**src/rtl/ptw_pkg.sv**
```systemverilog
// Shared types and constants for the Sv39 page-table walker.
package ptw_pkg;

  typedef enum logic [1:0] {
    IDLE  = 2'd0,
    REQ   = 2'd1,
    CHECK = 2'd2,
    DONE  = 2'd3
  } ptw_state_e;

  localparam logic [3:0]  SATP_MODE_SV39 = 4'd8;
  localparam int unsigned PAGE_SHIFT     = 12;

  localparam int unsigned PTE_V = 0;
  localparam int unsigned PTE_R = 1;
  localparam int unsigned PTE_W = 2;
  localparam int unsigned PTE_X = 3;

  localparam int unsigned PPN_MSB = 53;
  localparam int unsigned PPN_LSB = 10;

endpackage

```
**src/rtl/pte_check.sv**
```systemverilog
// Combinational PTE decode: leaf detection, fault detection and leaf PA composition.
module pte_check
  import ptw_pkg::*;
(
  input  logic [63:0] pte,
  input  logic [1:0]  level,
  input  logic [29:0] va_low,
  output logic        is_leaf,
  output logic        fault,
  output logic [63:0] leaf_pa
);

  logic [43:0] ppn;
  logic        misaligned;
  logic        unused_pte;

  assign ppn        = pte[PPN_MSB:PPN_LSB];
  assign unused_pte = ^{pte[63:54], pte[9:4]};

  always_comb begin
    is_leaf    = pte[PTE_R] | pte[PTE_X];
    misaligned = 1'b0;
    case (level)
      2'd1:    misaligned = (ppn[8:0] != '0);
      2'd2:    misaligned = (ppn[17:0] != '0);
      default: misaligned = 1'b0;
    endcase

    // A pointer PTE at the last level has nowhere left to go.
    fault = !pte[PTE_V]
          | (!pte[PTE_R] & pte[PTE_W])
          | (is_leaf & misaligned)
          | (!is_leaf & (level == 2'd0));

    case (level)
      2'd0:    leaf_pa = {8'h00, ppn, va_low[11:0]};
      2'd1:    leaf_pa = {8'h00, ppn[43:9], va_low[20:0]};
      default: leaf_pa = {8'h00, ppn[43:18], va_low[29:0]};
    endcase
  end

endmodule

```
**src/rtl/ptw_sv39.sv**
```systemverilog
// Sv39 three-level page-table walker responding on the mmu_valid/mmu_finish handshake.
module ptw_sv39
  import ptw_pkg::*;
(
  input  logic        clk,
  input  logic        rst,
  input  logic        mmu_valid,
  input  logic [63:0] va,
  input  logic [63:0] satp,
  output logic        mmu_finish,
  output logic [63:0] pa,
  output logic        page_fault,
  output logic        preq_valid,
  output logic [63:0] preq_addr,
  input  logic        presp_data_ok,
  input  logic [63:0] presp_data
);

  ptw_state_e  state_q, state_d;
  logic [38:0] va_q, va_d;
  logic [63:0] base_q, base_d;
  logic [1:0]  level_q, level_d;
  logic [63:0] pte_q, pte_d;
  logic [63:0] pa_q, pa_d;
  logic        fault_q, fault_d;

  logic        is_leaf;
  logic        pte_fault;
  logic [63:0] leaf_pa;
  logic [8:0]  vpn;
  logic        unused_satp;

  assign unused_satp = ^satp[59:44];

  pte_check u_pte_check (
    .pte     (pte_q),
    .level   (level_q),
    .va_low  (va_q[29:0]),
    .is_leaf (is_leaf),
    .fault   (pte_fault),
    .leaf_pa (leaf_pa)
  );

  always_comb begin
    case (level_q)
      2'd2:    vpn = va_q[38:30];
      2'd1:    vpn = va_q[29:21];
      default: vpn = va_q[20:12];
    endcase
  end

  // Address derives only from registers, so it stays stable for the whole REQ wait.
  assign preq_addr  = base_q + {52'd0, vpn, 3'b000};
  assign preq_valid = (state_q == REQ);
  assign mmu_finish = (state_q == DONE);
  assign pa         = pa_q;
  assign page_fault = fault_q;

  always_comb begin
    state_d = state_q;
    va_d    = va_q;
    base_d  = base_q;
    level_d = level_q;
    pte_d   = pte_q;
    pa_d    = pa_q;
    fault_d = fault_q;
    case (state_q)
      IDLE: begin
        if (mmu_valid) begin
          if (satp[63:60] == SATP_MODE_SV39) begin
            va_d    = va[38:0];
            base_d  = {20'd0, satp[43:0]} << PAGE_SHIFT;
            level_d = 2'd2;
            state_d = REQ;
          end else begin
            pa_d    = va;
            fault_d = 1'b0;
            state_d = DONE;
          end
        end
      end
      REQ: begin
        if (presp_data_ok) begin
          pte_d   = presp_data;
          state_d = CHECK;
        end
      end
      CHECK: begin
        if (pte_fault) begin
          pa_d    = '0;
          fault_d = 1'b1;
          state_d = DONE;
        end else if (is_leaf) begin
          pa_d    = leaf_pa;
          fault_d = 1'b0;
          state_d = DONE;
        end else begin
          base_d  = {20'd0, pte_q[PPN_MSB:PPN_LSB]} << PAGE_SHIFT;
          level_d = level_q - 2'd1;
          state_d = REQ;
        end
      end
      DONE: begin
        state_d = IDLE;
      end
      default: state_d = IDLE;
    endcase
  end

  always_ff @(posedge clk) begin
    if (rst) begin
      state_q <= IDLE;
      va_q    <= '0;
      base_q  <= '0;
      level_q <= '0;
      pte_q   <= '0;
      pa_q    <= '0;
      fault_q <= 1'b0;
    end else begin
      state_q <= state_d;
      va_q    <= va_d;
      base_q  <= base_d;
      level_q <= level_d;
      pte_q   <= pte_d;
      pa_q    <= pa_d;
      fault_q <= fault_d;
    end
  end

endmodule

```
**config.mk**
```make
export PLATFORM = ihp-sg13g2
export DESIGN_NAME = ptw_sv39
export DESIGN_NICKNAME = d
export VERILOG_FILES = /design/src/rtl/ptw_pkg.sv /design/src/rtl/pte_check.sv /design/src/rtl/ptw_sv39.sv
export SDC_FILE = /design/constraint.sdc
export NUM_CORES = 1
export LEC_CHECK = 0
export BUFFER_PORTS_ARGS = -buffer_cell sg13g2_buf_2
export CAP_MARGIN = 20
export CORE_UTILIZATION = 39
export CTS_BUF_LIST = sg13g2_buf_2
export DETAILED_ROUTE_END_ITERATION = 12
export PLACE_DENSITY = 0.64
export SLEW_MARGIN = 20
export SYNTH_ARGS = -nofsm -noshare
export SYNTH_HDL_FRONTEND = slang
export SYNTH_SLANG_ARGS = --single-unit
```
**constraint.sdc**
```tcl
create_clock -name clk -period 3.4 [get_ports clk]
set_clock_uncertainty 0.1 [all_clocks]
set_input_delay 0.68 -clock clk [delete_from_list [all_inputs] [get_ports clk]]
set_output_delay 0.68 -clock clk [all_outputs]
set_load 0.02 [all_outputs]
```
==> run metrics, run 1 <==
per-cell routed wire length=29.1 um; Synth area leaders=dfrbpq_1 (50%), mux2_1 (9.0%), nand2_1 (8.0%); Core Area=0.0488 sq mm; Clock Sinks=200; DR pass1 iterations=5; Worst Setup Start Kind=flip-flop; num rows=58; Pins Over Slew Limit=0; antenna violations before repair=1; max-fanout violation count=1; Pint=a little under 4 mW; Synth warnings=1; Psw=~1.1 mW; Worst EP arrival=about 1.7 ns; FF+latch count, synth=200; setup TNS=0 ns; RSZ-0062 raised after global routing=false; Crit path required time=2.62 ns; Worst Hold Class=reg -> reg; Clock power frac=0.178; mapped cell area=0.0195 sq mm; Num CTS Buffers=roughly 50; Final Hold Fails=0; fraction of layout cells with a size suffix above 1=0.194; Max Clk Rate=between 400 and 500 MHz; total wire length=a little over 50,000 um; endpoint class of the critical path=output pin; Port Buffers=283; initial cell density of the core=0.398; switching share of power=0.211; die area=between 0.06 and 0.07 sq mm; TritonCTS clock tree=done; vias=around 10,000; pin count of the biggest net entering global routing=17; max_cap viols=0; worst hold stages=2; Die Ht=about 260 um; Nets=a little under 2,000; vias in the first global route=just over 10,000; antenna viol nets, final=0; Die X=roughly 260 um; Final HPWL DP=41,700 um; Logic pwr share=0.143; Root Buffer=buf_2; number of diodes=0; register area=a little under 0.01 sq mm; total power=4.97 mW; share of total power in sequential cells=0.678; reg2reg path depth=7; average size of a mapped cell=approximately 16 sq um; Well Taps=0; CP Max Fanout=8; Post-CTS Setup Repair Bufs=0; status=finished with violations; Netlist cell types=31; final period utilization=0.728; DRC viols=0; Worst-Margin Slew=between 0.5 and 0.6 ns; first-pass GRT wire length=between 70,000 and 80,000 um; Synth top area share=0.504; Max H-tree Level=5; most frequent cells in the layout=buf_2 (336), nand2_1 (215), dfrbpq_1 (200), tiehi (200); area grow syn2layout=23.2%; grt total ovfl=0; Max VDD drop=0.00943 V; Pwr Density=207 mW/mm^2; Final Setup Violations=0; Post-CTS Resized=0; register area share after synthesis=0.504; multi-input logic area=approximately 0.0083 sq mm; max_slew headroom=0.798; clk slew on worst S/H paths=0.08 ns; CP Class=reg -> out; Leak=1620 nW; commonest non-fill, non-tap cell in the layout=buf_2; failing checks=max-fanout violations; Total GRT Usage=0.0980; post-DR vias/cell=5.60; gpl congestion=around 0.57; Post-CTS Hold Buffers=0; Clk Latency, worst-skew pair=around 0.47 ns; DRT iter0 DRCs=just over 500; CTS Buffer Depth=3; Synth area leader=dfrbpq_1; Cells after Synth=about 1,200; Final Critical Period=approximately 2.5 ns; filler instances=around 3,000; io pins=roughly 330
-- sequential cells by signal (all words and copies together), names as in the netlist --
register	count
base_q	44
level_q	2
pa	64
page_fault	1
pte_q	48
state_q	2
va_q	39
-- synth_stat cells --
| library cell | n |
|---|---|
| or4_1 | 1 |
| and2_1 | 4 |
| nand3_1 | 12 |
| and3_1 | 3 |
| nor4_2 | 1 |
| or2_1 | 2 |
| nand4_1 | 33 |
| a22oi_1 | 1 |
| nor4_1 | 1 |
| buf_2 | 34 |
| tielo | 1 |
| nand2b_1 | 11 |
| dfrbpq_1 | 200 |
| inv_4 | 1 |
| nand2_1 | 215 |
| a221oi_1 | 31 |
| mux2_1 | 97 |
| inv_2 | 1 |
| tiehi | 1 |
| o21ai_1 | 40 |
| nand3b_1 | 28 |
| inv_1 | 32 |
| nor3_1 | 74 |
| a21oi_1 | 141 |
| buf_8 | 5 |
| nor2_2 | 3 |
| a21o_1 | 27 |
| nor2_1 | 104 |
| nor2b_1 | 5 |
| buf_4 | 10 |
| buf_1 | 75 |
-- through the flow --
stage                     area [sq um]  instances  setup slack, ns  utilization  hold slack (ns)
final                            24000       1764            0.926        0.491            0.208
after global routing             24000       1764            0.738        0.491            0.206
after CTS                        24000       1764            0.887        0.491            0.212
after detailed placement         23500       1707             1.01        0.481            0.188
after global placement           23500       1707             1.02        0.481            0.182
after floorplan                  21000       1403             1.65            -            0.178
-- logic make-up (layout without fill, tap and decap cells) --
kind of cell           count (synthesis)  count (layout)  share of synthesized area
AO/OA/AOI/OAI                        240             240                      0.126
buffers and inverters                158             519                     0.0672
flip-flops                           200             200                      0.504
multiplexers                          97              97                     0.0905
other                                  2             211                   0.000746
AND/OR/NAND/NOR                      497             497                      0.212
-- path summary, 6_finish.rpt --
path | startpoint | to | slack, ns
min reg2reg | pa[63] | pa[63] | 0.21
max | level_q[0] | preq_addr[6] | 0.93
min | pa[63] | pa[63] | 0.21
max reg2reg | state_q[0] | pa[26] | 1.34
-- layer usage --
metal / wire (um) / track usage
Metal5: 12 / 0
Metal4: 1630 / 0.000970
Metal2: 26000 / 0.235
Metal3: 23700 / 0.163
-- area by class of cell --
type	instances	area share
Clock buffer	49	0.0185
Multi-Input combinational cell	834	0.348
Inverter	34	0.00802
Timing Repair Buffer	428	0.151
Tie cell	211	0.0639
Sequential cell	200	0.409
Clock inverter	8	0.00182
-- critical path: stages (launching register included) --
cell      delay, ns
dfrbpq_1       0.22
buf_1          0.17
buf_1          0.17
buf_1          0.21
mux2_1         0.20
nor2_1         0.07
a21oi_1        0.08
buf_2          0.14
-- power groups by stage --
stage                     logic, mW  registers [mW]  clock network [mW]
after detailed placement      0.713            3.45                   0
after floorplan               0.402            3.49                   0
after global routing          0.784            3.37                1.00
after CTS                     0.716            3.37               0.902
final                         0.713            3.37               0.887
after global placement        0.701            3.44                   0
No activity file was read; power rests on OpenSTA's default activity.
==> run 2: changes to the inputs <==
--- a/config.mk
+++ b/config.mk
@@ -5,6 +5,7 @@
 export SDC_FILE = /design/constraint.sdc
 export NUM_CORES = 1
 export LEC_CHECK = 0
+export ABC_AREA = 1
 export BUFFER_PORTS_ARGS = -buffer_cell sg13g2_buf_2
 export CAP_MARGIN = 20
 export CORE_UTILIZATION = 39
==> constraint.sdc (replaced) <==
create_clock -name clk -period 2.3 [get_ports clk]
set_clock_uncertainty 0.1 [all_clocks]
set_input_delay 0.46 -clock clk [delete_from_list [all_inputs] [get_ports clk]]
set_output_delay 0.46 -clock clk [all_outputs]
set_load 0.02 [all_outputs]
==> run 2 against run 1 <==
Net effect:
- combinational power rose to 2.7 times the previous value
- register-to-register slack got worse by 0.95 ns
- cell count rose by 5.1%
- synthesized area fell by 5.6%
- global-route usage fell by 0.44 points
- critical endpoint is now preq_addr[11]
- largest power group unchanged
- synthesized cell count rose by 2.7%
- the flow still finishes with violations (max-fanout violations)
- clock-buffer cell count did not move
- clock power rose by 41%
- via count fell by 1.4%
- sequential share of layout area rose by 0.78 points
- highest routed layer unchanged
==> run metrics, run 2 <==
Min-Delay Endpoint=pte_q[1]; vias in the first global route=roughly 10,000; Final HPWL DP=~38,000 um; grt total ovfl=0; Max H-tree Level=5; Final Hold Fails=0; worst hold stages=3; setup TNS=0 ns; max_slew headroom=0.859; final core occ=0.504; post-DR vias/cell=approximately 5.3; vias=a little under 10,000; most frequent cells in the layout=buf_2 (343), o21ai_1 (243), a21oi_1 (235), dfrbpq_1 (200), tiehi (200); Port Buffers=around 280; pin count of the biggest net entering global routing=17; area grow syn2layout=28.1%; status=finished with violations; placed cells=approximately 1,800; max-fanout violation count=1; gpl congestion=between 0.5 and 0.6; Root Buffer=buf_2; TritonCTS clock tree=done; per-cell routed wire length=25.0 um; register area share after synthesis=0.533; Logic pwr share=0.224; R2R Path End=pa[11]; total wire length=46,400 um; Max Clk Rate=478 MHz; failing checks=max-fanout violations; most frequent cell after synthesis=o21ai_1; Worst Hold Class=in -> reg; Num CTS Buffers=between 40 and 50; Clock Sinks=200; Worst path max stage delay=~0.27 ns; Crit path required time=approximately 1.7 ns; Max VDD drop=about 0.0065 V; Worst EP arrival=roughly 1.5 ns; Critical-path top delay cell=dfrbpq_1; RSZ-0062 raised after global routing=false; final cell count without fillers=1,854; crit-path leading delay family=buffers and inverters; Total GRT Usage=0.0936; CTS Buffer Depth=3; DR pass1 iterations=4; routed length on Metal3=around 21,000 um; crit path buf inv count=2; hold_ws=about 0.075 ns; CP Class=reg -> out; max_cap viols=0; num rows=between 50 and 60; share of total power in sequential cells=0.631; die area=approximately 0.064 sq mm; Synth area leaders=dfrbpq_1 (53%), o21ai_1 (12%), a21oi_1 (12%); clk slew on worst S/H paths=0.08 ns; Final Setup Violations=0; first-pass GRT wire length=68,900 um; Synth top area share=0.533; Worst Setup Start Kind=flip-flop; reg2reg start=state_q[1]; Synth warnings=1; antenna violations before repair=1; Pins Over Slew Limit=0; endpoint class of the critical path=output pin; Synth Flop Type=dfrbpq_1; Metal4 WL post-DR=1140 um; switching share of power=0.258; Nets=a little over 2,000; Core Area=0.0466 sq mm; Synth area leader=dfrbpq_1; DRC viols=0; Well Taps=0; CP Cell Sequence=nor2_2 -> nand2b_1 -> buf_1 -> o21ai_1 -> buf_2; Post-CTS Setup Repair Bufs=0; Netlist cell types=27; Cells after Synth=1,226; fraction of layout cells with a size suffix above 1=0.196; io pins=approximately 330; initial cell density of the core=0.394; antenna viol nets, final=0; Pint=about 6.4 mW; number of diodes=0; Clk Latency, worst-skew pair=roughly 0.46 ns; Min-Delay Startpoint=presp_data[1]; commonest non-fill, non-tap cell in the layout=buf_2; average size of a mapped cell=about 15 sq um; Final Critical Period=2.09 ns; most frequent cells after synthesis=o21ai_1 (243), a21oi_1 (235), dfrbpq_1 (200), inv_1 (191), nand2_1 (114); worst reg-to-reg setup slack=roughly 0.39 ns; Worst-Margin Slew=0.354 ns; CP Max Fanout=6; mapped cell area=roughly 0.018 sq mm; final period utilization=0.910; FF+latch count, synth=200; Largest register FFs=64; Leak=about 1500 nW; Die X=252 um; reg2reg path depth=8; DRT iter0 DRCs=440; Pwr Density=367 mW/mm^2; Psw=around 2.2 mW; Clock power frac=0.145; Metal2 Wirelength=between 20,000 and 25,000 um; Die Ht=around 250 um
-- run 2: cell type report --
cell class / instances / area, sq um
clock inverter: 8 / 43.5
sequential: 200 / 9800
clock buffer: 49 / 445
fill: 2842 / 23100
multi-input combinational: 721 / 6330
inverter: 194 / 1070
timing repair buffer: 471 / 4300
tie: 211 / 1530
-- run 2: how the worst max path moves through the flow --
stage,cells after the start,startpoint,slack [ns],to
3_3_place_gp,9,satp[62],0.38,base_q[16]
4_1_cts,5,level_q[0],0.19,preq_addr[5]
3_5_place_dp,9,satp[62],0.36,base_q[28]
5_1_grt,5,level_q[0],0.05,preq_addr[5]
2_1_floorplan,9,satp[62],0.85,level_q[0]
6_report,5,level_q[0],0.21,preq_addr[11]
-- run 2: power groups by stage --
stage	registers (mW)	logic (mW)	clock network, mW
floorplan	5.72	1.05	0
global placement	5.55	1.87	0
detailed placement	5.56	1.90	0
CTS	5.45	1.90	1.29
global route	5.48	2.15	1.44
finish	5.46	1.93	1.25
-- run 2: layer usage --
| metal | global-route usage | share of wire | up-vias |
|---|---|---|---|
| Metal2 | 0.223 | 0.51 | 4377 |
| Metal5 | 0 | 0.00032 | - |
| Metal3 | 0.157 | 0.46 | 149 |
| Metal4 | 0.00122 | 0.025 | 2 |
| Metal1 | - | - | 5210 |
-- run 2: metrics by stage --
stage / setup WS (ns) / cell area, sq um / power [mW]
2_1_floorplan: 0.849 / 19900 / 6.77
3_3_place_gp: 0.377 / 22500 / 7.43
3_5_place_dp: 0.360 / 22500 / 7.46
4_1_cts: 0.191 / 23000 / 8.65
5_1_grt: 0.0473 / 23500 / 9.07
6_report: 0.208 / 23500 / 8.64
-- run 2: timing repair --
action                                  4_1_cts  5_1_grt
gates resized for setup                       0        0
endpoints found under the hold margin         0       31
hold buffers                                  0       31
endpoints found under the setup margin        0        0
-- run 2: cells by family after synthesis --
family | synth area share
other | 0.000790
flip-flops | 0.533
AND/OR/NAND/NOR | 0.103
AO/OA/AOI/OAI | 0.242
buffers and inverters | 0.121
-- run 2: worst min-delay path, stage by stage --
cell,delay (ns)
buf_2,0.06
inv_1,0.03
a21oi_1,0.05
==> run 3: changes to the inputs <==
--- a/config.mk
+++ b/config.mk
@@ -11,7 +11,6 @@
 export CORE_UTILIZATION = 39
 export CTS_BUF_LIST = sg13g2_buf_2
 export DETAILED_ROUTE_END_ITERATION = 12
-export PLACE_DENSITY = 0.64
 export SLEW_MARGIN = 20
 export SYNTH_ARGS = -nofsm -noshare
 export SYNTH_HDL_FRONTEND = slang
==> run 3 against run 2 <==
Net effect:
- the run still ends with max-fanout violations unresolved
- sequential share of layout area increased by 0.23 points
- sequential cell count stayed put
- global-route usage barely moved
- register-to-register slack better by 0.02 ns
- largest cell class unchanged
==> run metrics, run 3 (same netlist as run 2, synthesis figures left out) <==
final period utilization=0.909; Final Critical Period=between 2 and 2.5 ns; filler instances=between 2,000 and 3,000; Nets=about 2,000; post-DR vias/cell=5.18; crit path buf inv count=3; failing checks=max-fanout violations; Die X=252 um; max-fanout violation count=1; Critical Path End=preq_addr[6]; Num CTS Buffers=~50; final cell count without fillers=about 1,800; Metal4 usage=0.00265; Max VDD drop=just under 0.006 V; Pint=between 6 and 7 mW; Die Ht=around 250 um; fraction of layout cells with a size suffix above 1=0.196; Critical-path top delay cell=dfrbpq_2; io pins=between 300 and 400; Metal2 usage in global routing=0.220; Psw=between 2 and 2.5 mW; Core Area=between 0.04 and 0.05 sq mm; number of diodes=0; grt peak-use layer=Metal2; Clock Sinks=200; CP Max Fanout=8; most frequent cells in the layout=buf_2 (345), o21ai_1 (243), a21oi_1 (235), tiehi (200); die area=approximately 0.064 sq mm; clk slew on worst S/H paths=~0.08 ns; Final Hold Fails=0; Finished Cell Area=about 0.023 sq mm; Root Buffer=buf_2; initial cell density of the core=0.394; pin count of the biggest net entering global routing=17; Total GRT Usage=0.0941; Clk Latency, worst-skew pair=~0.46 ns; placed cells=1,760; share of total power in sequential cells=0.631; R2R Path End=base_q[40]; WP depth=6; Metal3 usage=0.159; reg2reg start=state_q[1]; vias=about 9,600; CP startpoint=level_q[1]; vias in the first global route=10,000; max_cap viols=0; num rows=57; Logic pwr share=0.224; status=finished with violations; worst reg-to-reg setup slack=0.41 ns; CTS Buffer Depth=3; RSZ-0062 raised after global routing=false; Crit path required time=between 1.5 and 2 ns; Pins Over Slew Limit=0; Max H-tree Level=5; Worst Setup Start Kind=flip-flop; Worst Hold Class=in -> reg; setup TNS=0 ns; switching share of power=0.259; total wire length=about 46,000 um; antenna violations before repair=1; Largest register FFs=64; DRC viols=0; Clock power frac=0.145; endpoint class of the critical path=output pin; commonest non-fill, non-tap cell in the layout=buf_2; Post-CTS Setup Repair Bufs=0; Post-DP Area=0.0225 sq mm; final core occ=0.502; Leak=1530 nW; max_slew headroom=0.828; TritonCTS clock tree=done; Worst-Margin Slew=between 0.4 and 0.5 ns; Worst EP arrival=~1.5 ns; Port Buffers=283; Pwr Density=around 370 mW/mm^2; Final Setup Violations=0; grt total ovfl=0; per-cell routed wire length=between 20 and 30 um; hold_ws=roughly 0.064 ns; Worst path max stage delay=around 0.25 ns; gpl congestion=~0.57; DR pass1 iterations=5; crit-path leading delay family=buffers and inverters; DRT iter0 DRCs=between 400 and 500; Final HPWL DP=~38,000 um; Max Clk Rate=478 MHz; Well Taps=0; reg2reg path depth=9; area grow syn2layout=27.4%; CP Cell Sequence=inv_2 -> nor2_2 -> nand2b_1 -> buf_1 -> o21ai_1 -> buf_2; first-pass GRT wire length=a little under 70,000 um; CP Class=reg -> out; antenna viol nets, final=0
## run 3: final cells by class
type,instances,area (sq um),area share
Sequential cell,200,9800,0.419
Multi-Input combinational cell,721,6330,0.271
Timing Repair Buffer,462,4170,0.178
Tie cell,211,1530,0.0654
Inverter,194,1070,0.0458
Clock buffer,49,445,0.0190
Clock inverter,8,43.5,0.00186
## run 3: repair_timing
action	CTS	global route
hold endpoints to repair	0	28
setup endpoints to repair	0	1
hold buffers	0	28
gates resized for setup	0	1
## run 3: per-stage QoR
stage          setup slack [ns]  power (mW)
4_1_cts                   0.160        8.65
6_report                  0.209        8.65
3_3_place_gp              0.398        7.43
3_5_place_dp              0.356        7.47
5_1_grt                  0.0485        9.05
2_1_floorplan             0.849        6.77
## run 3: worst min-delay path by stage
stage / startpoint / endpoint / slack (ns) / depth (start not counted)
floorplan: va_q[30] / va_q[30] / 0.17 / 2
global placement: base_q[50] / base_q[50] / 0.18 / 2
detailed placement: base_q[52] / base_q[52] / 0.18 / 2
CTS: presp_data[22] / pte_q[22] / 0.03 / 3
global route: presp_data[13] / pte_q[13] / 0.0006 / 3
finish: presp_data[13] / pte_q[13] / 0.06 / 3
## run 3: power groups by stage
stage	clock [mW]	combinational [mW]	sequential (mW)
global placement	0	1.88	5.55
CTS	1.29	1.91	5.46
global route	1.43	2.14	5.48
detailed placement	0	1.90	5.56
floorplan	0	1.05	5.72
finish	1.26	1.93	5.46
## run 3: worst reg2reg max path: stages, from the launching register on
cell and delay [ns]:
dfrbpq_1 0.24, inv_1 0.05, nor2_1 0.34, nand2_2 0.17, nand3_1 0.09, buf_1 0.17, buf_1 0.21, buf_1 0.21
o21ai_1 0.11, a21oi_1 0.08
## run 3: layer usage
metal	vias to the layer above	wire, um
Metal1	5180	-
Metal2	4243	23500
Metal3	140	21700
Metal4	0	1300
Metal5	-	0
